## config.mk

```make
export PLATFORM = ihp-sg13g2
export DESIGN_NAME = gray_decode
export DESIGN_NICKNAME = d
export VERILOG_FILES = /design/src/rtl/gray_decode.sv
export SDC_FILE = /design/constraint.sdc
export NUM_CORES = 1
export LEC_CHECK = 0
export ABC_AREA = 1
export BUFFER_PORTS_ARGS = -buffer_cell sg13g2_buf_2
export CAP_MARGIN = 20
export CORE_UTILIZATION = 40
export CTS_CLUSTER_DIAMETER = 80
export DETAILED_ROUTE_END_ITERATION = 16
export PLACE_DENSITY = 0.65
export SLEW_MARGIN = 20
export SYNTH_ARGS = -nofsm -noshare
export SYNTH_HDL_FRONTEND = slang
export SYNTH_SLANG_ARGS = --single-unit
export TNS_END_PERCENT = 30
```

## constraint.sdc

```tcl
create_clock -name clk -period 4.44 [get_ports clk]
set_clock_uncertainty 0.2 [all_clocks]
set_input_delay 0.666 -clock clk [delete_from_list [all_inputs] [get_ports clk]]
set_output_delay 0.666 -clock clk [all_outputs]
set_load 0.005 [all_outputs]
```

## src/rtl/gray_decode.sv

```systemverilog
// gray_decode: decodes a sampled Gray-coded counter to binary and checks that
// the samples form a +1 sequence. Once LOCK_CNT consecutive increments have
// been seen the stream is declared locked. While locked, the block reports a
// wrap from all-ones to zero and flags any sequence break, counting breaks in
// a saturating counter.
//
// state | meaning
// ------+-------------------------------------------------------------
// IDLE  | no reference yet; the next valid sample seeds prev
// ACQ   | counting consecutive +1 samples toward LOCK_CNT
// LOCK  | tracking; a mismatch raises err and drops back to ACQ
//
// Ports:
//   clk       rising-edge clock
//   rst       synchronous active-high reset
//   gray_in   Gray-coded count sample (CBITS)
//   gray_vld  gray_in valid this cycle
//   bin_out   registered binary decode of the last valid sample
//   bin_vld   one-cycle pulse, bin_out updated
//   locked    level, FSM is in LOCK
//   wrap      one-cycle pulse, locked stream wrapped to zero
//   err       one-cycle pulse, sequence break while locked
//   err_cnt   saturating count of err pulses
module gray_decode #(
    parameter int CBITS    = 18,
    parameter int LOCK_CNT = 4
) (
    input  logic             clk,
    input  logic             rst,
    input  logic [CBITS-1:0] gray_in,
    input  logic             gray_vld,
    output logic [CBITS-1:0] bin_out,
    output logic             bin_vld,
    output logic             locked,
    output logic             wrap,
    output logic             err,
    output logic [7:0]       err_cnt
);

    localparam logic [1:0] S_IDLE = 2'd0;
    localparam logic [1:0] S_ACQ  = 2'd1;
    localparam logic [1:0] S_LOCK = 2'd2;

    localparam logic [3:0] LOCK_TGT = 4'(LOCK_CNT);

    logic [1:0]       state;
    logic [CBITS-1:0] prev;
    logic [3:0]       good_cnt;
    logic [CBITS-1:0] dec;
    logic [CBITS-1:0] expected;
    logic             match;
    logic [3:0]       good_nxt;

    // Binary bit i is the XOR of all Gray bits at or above i.
    always_comb begin
        dec = '0;
        for (int i = 0; i < CBITS; i++) begin
            dec[i] = ^(gray_in >> i);
        end
    end

    assign expected = prev + CBITS'(1);
    assign match    = (dec == expected);
    assign good_nxt = good_cnt + 4'd1;
    assign locked   = (state == S_LOCK);

    always_ff @(posedge clk) begin
        if (rst) begin
            state    <= S_IDLE;
            prev     <= '0;
            good_cnt <= 4'd0;
            bin_out  <= '0;
            bin_vld  <= 1'b0;
            wrap     <= 1'b0;
            err      <= 1'b0;
            err_cnt  <= 8'd0;
        end else begin
            bin_vld <= 1'b0;
            wrap    <= 1'b0;
            err     <= 1'b0;
            if (gray_vld) begin
                bin_out <= dec;
                bin_vld <= 1'b1;
                // Every sample reseeds prev so reacquisition starts from it.
                prev    <= dec;
                case (state)
                    S_IDLE: begin
                        good_cnt <= 4'd0;
                        state    <= S_ACQ;
                    end
                    S_ACQ: begin
                        if (match) begin
                            good_cnt <= good_nxt;
                            if (good_nxt == LOCK_TGT) begin
                                state <= S_LOCK;
                            end
                        end else begin
                            good_cnt <= 4'd0;
                        end
                    end
                    S_LOCK: begin
                        if (match) begin
                            // Only a sample that arrives already locked may wrap.
                            if (dec == '0) begin
                                wrap <= 1'b1;
                            end
                        end else begin
                            err      <= 1'b1;
                            good_cnt <= 4'd0;
                            state    <= S_ACQ;
                            if (err_cnt != 8'hFF) begin
                                err_cnt <= err_cnt + 8'd1;
                            end
                        end
                    end
                    default: begin
                        good_cnt <= 4'd0;
                        state    <= S_IDLE;
                    end
                endcase
            end
        end
    end

endmodule

```

==> impl_metrics.toml, run 1 <==
[final_layout]
stdcell_count = 496
fin_nets = 514
n_antenna_cell = 0
drive_gt1_frac = 0.1452
area_growth_pct = 17.03
nFillCells = 798

[place]
dp.cells = 482
port_buffers = 50
dp_hpwl_mm = 8.126
gp_congestion = 0.4721

[routing]
vias = 2672
dr.first_iter.drc_count = 143
ant_nets = 0
first_pass_iters = 4
routedWlPerCell_um = 19.71
vias_per_cell = 5.387
wl_mm = 9.778
drc_errors = 0

[timing]
finalSetupViolations = 0
min_period_ns = 3.171
finalHoldViolCount = 0
rsz0062_at_grt = "no"
finalSetupTns_ns = 0
drv_fanout = 0
finalMaxSlewViolations = 0
min_period_over_period = 0.7143
slew_headroom = 0.8370
fmax_mhz = 315.3
worst_slew_pin_slew_ns = 0.4086

[yosys]
ys_top_cells_by_area = "dfrbpq_1 34%, nand2_1 12%, xnor2_1 10%"
syn_area_per_cell_um2 = 12.67
yosys.area.top_type = "dfrbpq_1"
ys_types = 25
yosysSeqAreaShare = 0.3409
yosysMostFrequentCell = "nand2_1"
yosys_warnings = 1
yosysTopAreaCellShare = 0.3409
syn_inst = 397
yosys_register_bits = 35
ys.flop_type = "dfrbpq_1"
yosys-top-cells-count = "83 x nand2_1, 38 x inv_1, 37 x nand3_1"
synth_area_um2 = 5030

[worst_setup_path]
critPathLaunchType = "primary input"
crit_type = "in -> reg"
required_ns = 4.36
worstPathMaxFanout = 8
crit_path_end_kind = "flip-flop"
arrival_ns = 3.09
reg2reg_slack_ns = 1.57

[floorplan]
row_count = 29
die_h_um = 147.1
ios = 51
dieWidth_um = 147.1
start_util = 0.4102
tap-cell-count = 0
core_area_um2 = 12260
dieArea_um2 = 21650

[cts]
htree_levels = 3
holdBufCountCts = 0
cts_root_buffer = "buf_4"
cts_buffers = 9
clk_pin_slew_ns = 0.04
cts_tree = "done"
insertion_delay_ns = 0.24
cts_max_path_buffers = 2
cts_resized = 0
post-cts-setup-buffer-count = 0
cts_sinks = 35

[global_route]
grt_max_degree = 9
grt_overflow_total = 0
grt_pass1_wl_mm = 16.12
grt_util_all_layers = 0.06531
grt_pass1_vias = 2785
grt_antenna_before_repair = 0

[hold_path]
holdCritPathClass = "reg -> reg"

[power]
p_switching_mw = 0.2492
clock_power_share = 0.181
p_int_mw = 0.6310
peakVddDrop_v = 0.003729
pwr_density_cell_nw_per_um2 = 149.6
switching_share = 0.2830
p_leak_nw = 411.7
combPwrFrac = 0.291
power.share.sequential = 0.529

[job]
drv_cap = 0

[status]
outcome = "finished clean"
worst paths after layout:
| kind | from | endpoint | depth (start not counted) |
|---|---|---|---|
| worst max-delay path | gray_in[17] | err_cnt[1] | 20 |
| worst min-delay path | err_cnt[4] | err_cnt[4] | 2 |
| worst max register to register | prev[0] | err_cnt[1] | 18 |
| worst min register to register | err_cnt[4] | err_cnt[4] | 2 |
layout make-up:
| cell class | count | area, µm² | share of cell area |
|---|---|---|---|
| Clock buffer | 9 | 130.6 | 0.02219 |
| Clock inverter | 5 | 27.22 | 0.004624 |
| Inverter | 39 | 214.1 | 0.03637 |
| Multi-Input combinational cell | 313 | 3019 | 0.5129 |
| Sequential cell | 35 | 1715 | 0.2913 |
| Tie cell | 35 | 254.0 | 0.04316 |
| Timing Repair Buffer | 60 | 526.2 | 0.08940 |
registers in the layout, summed over array words and instances (netlist names):
| signal | cells |
|---|---|
| prev | 18 |
| wrap | 1 |
| state | 2 |
| err | 1 |
| bin_vld | 1 |
| good_cnt | 4 |
| err_cnt | 8 |
cell usage in the layout (no fill, tap or decap), types with 2 or more instances in the layout:
cell type,count
a21oi_1,35
inv_1,43
nand3_1,37
dfrbpq_1,35
nand2_2,4
a21oi_2,2
nor2_1,25
xor2_1,17
nand2b_1,13
tiehi,35
nand4_1,9
nor2b_1,14
xnor2_1,36
nor4_1,2
buf_2,50
buf_1,10
nor3_2,4
nand2_1,83
nor3_1,6
o21ai_1,23
buf_4,9
routing by layer:
layer   share of wire  vias to the layer above  routed length [µm]  global-route usage
Metal1              -                     1475                   -                   -
Metal4          0.024                        0                 234           0.0006388
Metal5              0                        -                   0                   0
Metal2           0.53                     1150                5209              0.1648
Metal3           0.44                       47                4334              0.1031
logic make-up (layout without fill, tap and decap cells):
group	count (synthesis)	in the layout	synth area share
AOI/OAI and AO/OA	60	60	0.1104
buffers and inverters	48	113	0.05736
and+or+nand+nor	200	200	0.3369
xor gates and xnor gates	53	53	0.1530
other	1	35	0.001443
DFF	35	35	0.3409
worst max-delay path, cell delays in order:
cell and delay, ns:
buf_2 0.09, xnor2_1 0.14, nand2_1 0.07, nand2_2 0.13
xnor2_1 0.37, xnor2_1 0.37, xor2_1 0.18, nand2b_1 0.08
nand2_1 0.06, nor2_1 0.07, nand2_1 0.07, nor2b_1 0.07
nand3_1 0.09, nor3_2 0.14, nor2b_2 0.08, buf_1 0.16
inv_2 0.08, nor2b_1 0.05, nor2_1 0.06, nor2_1 0.04
per-stage QoR:
stage | total power [mW] | instance area [µm²] | util | hold slack, ns | setup WS, ns
6_report | 0.8806 | 5886 | 0.4801 | 0.1103 | 1.269
5_1_grt | 0.9374 | 5886 | 0.4801 | 0.1399 | 0.9638
4_1_cts | 0.8867 | 5886 | 0.4801 | 0.1116 | 1.285
3_5_place_dp | 0.7251 | 5728 | 0.4672 | 0.1008 | 1.070
3_3_place_gp | 0.7233 | 5728 | 0.4672 | 0.08774 | 1.172
2_1_floorplan | 0.6566 | 5276 | - | 0.07712 | 1.646
power by group through the flow:
stage | clock network [mW] | registers [mW] | logic [mW]
final | 0.159 | 0.466 | 0.256
after floorplan | 0 | 0.467 | 0.189
after global routing | 0.179 | 0.468 | 0.291
after global placement | 0 | 0.471 | 0.253
after detailed placement | 0 | 0.471 | 0.254
after CTS | 0.165 | 0.466 | 0.256
Power figures use the tool's default switching activity.
==> inputs of run 2 (changes only) <==
==> constraint.sdc (replaced) <==
create_clock -name clk -period 3.08 [get_ports clk]
set_clock_uncertainty 0.2 [all_clocks]
set_input_delay 0.462 -clock clk [delete_from_list [all_inputs] [get_ports clk]]
set_output_delay 0.462 -clock clk [all_outputs]
set_load 0.005 [all_outputs]
==> run 2 against run 1 <==
Compared with the run above: combinational power grew 50%; register-to-register slack lost 1.2 ns; wire length grew 4.2%; hold slack lost 0.0077 ns; critical path depth grew 2; utilization grew 0.59 points; global-route usage grew 0.088 points; non-clock buffer count grew 9; critical path type unchanged; critical endpoint is now err_cnt[4]; largest power group unchanged.
==> impl_metrics.toml, run 2 (synthesized netlist as in run 1, its figures left out) <==
[global_route]
grt_overflow_total = 0
grt_max_degree = 9
grt_antenna_before_repair = 0
grt_pass1_wl_mm = 16.38
grt_pass1_vias = 2736
grt_util_all_layers = 0.06619

[final_layout]
mostFrequentLayoutCells = "83 x nand2_1, 50 x buf_2, 43 x inv_1"
fin_util = 0.4860
fin_nets = 523
area_growth_pct = 18.47
n_antenna_cell = 0
drive_gt1_frac = 0.1446
final_common_cell = "nand2_1"
multi_input_area_um2 = 3019
largest_register_ffs = 18
seq_area_um2 = 1715
largestRegisters = "prev (18), err_cnt (8), good_cnt (4)"
largest-register = "prev"
fin_area_um2 = 5958
nFillCells = 779
stdcell_count = 505

[routing]
vias = 2768
vias_per_cell = 5.481
wl_mm = 10.19
ant_nets = 0
first_pass_iters = 4
routedWlPerCell_um = 20.17
drc_errors = 0
dr.first_iter.drc_count = 186

[floorplan]
dieArea_um2 = 21650
die_h_um = 147.1
ios = 51
tap-cell-count = 0
start_util = 0.4102
core_area_um2 = 12260
dieWidth_um = 147.1
row_count = 29

[timing]
rsz0062_at_grt = "no"
fmax_mhz = 363.8
finalHoldViolCount = 0
slew_headroom = 0.8732
worst_slew_pin_slew_ns = 0.3179
min_period_over_period = 0.8923
finalSetupTns_ns = 0
finalSetupViolations = 0
drv_fanout = 0
min_period_ns = 2.748
hold_slack_ns = 0.1026
finalMaxSlewViolations = 0
setup_slack_ns = 0.3316

[power]
pwr_density_cell_nw_per_um2 = 214.5
combPwrFrac = 0.301
switching_share = 0.2823
p_leak_nw = 408.5
power.share.sequential = 0.525
peakVddDrop_v = 0.002528
p_int_mw = 0.9170
p_switching_mw = 0.3609
total_power_mw = 1.278
clock_power_share = 0.173

[cts]
insertion_delay_ns = 0.23
cts_root_buffer = "buf_4"
clk_pin_slew_ns = 0.04
cts_buffers = 9
cts_sinks = 35
cts_max_path_buffers = 2
cts_tree = "done"
cts_resized = 0
htree_levels = 3

[worst_setup_path]
arrival_ns = 2.66
crit_path_end_kind = "flip-flop"
required_ns = 2.99
ff2ff_path_depth = 15
reg2reg_slack_ns = 0.36
crit_path_start = "gray_in[17]"
critPathLaunchType = "primary input"
critPathCapture = "err_cnt[4]"
r2r_start = "prev[1]"
crit_type = "in -> reg"
worstPathMaxFanout = 7
r2r_end = "err_cnt[4]"

[hold_path]
holdCritPathClass = "reg -> reg"

[place]
place_ws_ns = 0.08636
dp.cells = 490
gp_congestion = 0.4709
dp_hpwl_mm = 8.435
postPlaceCellArea_um2 = 5786
port_buffers = 50

[job]
drv_cap = 0

[status]
outcome = "finished clean"
-- run 2: cell types whose count changed in the layout (fill, tap and decap cells not counted), sizes merged --
cell / change
buf: +9
-- run 2: worst min path at each step --
stage / slack, ns / depth (start not counted) / start / to
6_report: 0.10 / 2 / err_cnt[2] / err_cnt[2]
5_1_grt: 0.13 / 2 / err_cnt[2] / err_cnt[2]
4_1_cts: 0.11 / 2 / err_cnt[2] / err_cnt[2]
3_5_place_dp: 0.09 / 2 / err_cnt[2] / err_cnt[2]
3_3_place_gp: 0.09 / 2 / err_cnt[2] / err_cnt[2]
2_1_floorplan: 0.08 / 2 / err_cnt[2] / err_cnt[2]
-- run 2: layout make-up --
cell class,count,share of cell area
clock buffer,9,0.02192
clock inverter,5,0.004568
inverter,39,0.03593
multi-input combinational,313,0.5067
sequential,35,0.2878
tie,35,0.04263
timing repair buffer,69,0.1005
-- run 2: timing repair --
| action | 4_1_cts | 5_1_grt |
|---|---|---|
| setup buffers | 0 | 1 |
| hold buffers | 0 | 0 |
| endpoints found under the setup margin | 0 | 1 |
-- run 2: power groups by stage --
stage / combinational (mW) / clock, mW / sequential, mW
2_1_floorplan: 0.273 / 0 / 0.674
3_3_place_gp: 0.376 / 0 / 0.678
3_5_place_dp: 0.381 / 0 / 0.679
4_1_cts: 0.383 / 0.231 / 0.672
5_1_grt: 0.437 / 0.250 / 0.675
6_report: 0.385 / 0.222 / 0.672
-- run 2: critical path, cell delays in order --
cell and delay [ns]:
buf_2 0.09, xnor2_1 0.14, nand2b_1 0.10, nand2_1 0.08, nand2b_1 0.10, nand2_2 0.06
nand2_1 0.13, nand2_2 0.08, nand2b_1 0.09, nand2_1 0.08, nand2_1 0.14, nand2_1 0.09
nand2_1 0.08, nand2_1 0.06, nand2b_1 0.08, nand3_1 0.05, nand3_1 0.14, nor3_2 0.18
nor2b_2 0.13, buf_1 0.14, a21oi_2 0.07, nor2b_1 0.09
-- run 2: metal layers --
metal | share of wire | track usage | up-vias | wire, µm
Metal3 | 0.43 | 0.1024 | 91 | 4341
Metal2 | 0.54 | 0.1704 | 1181 | 5486
Metal4 | 0.035 | 0 | 0 | 359
Metal1 | - | - | 1496 | -
Metal5 | 0 | 0 | - | 0
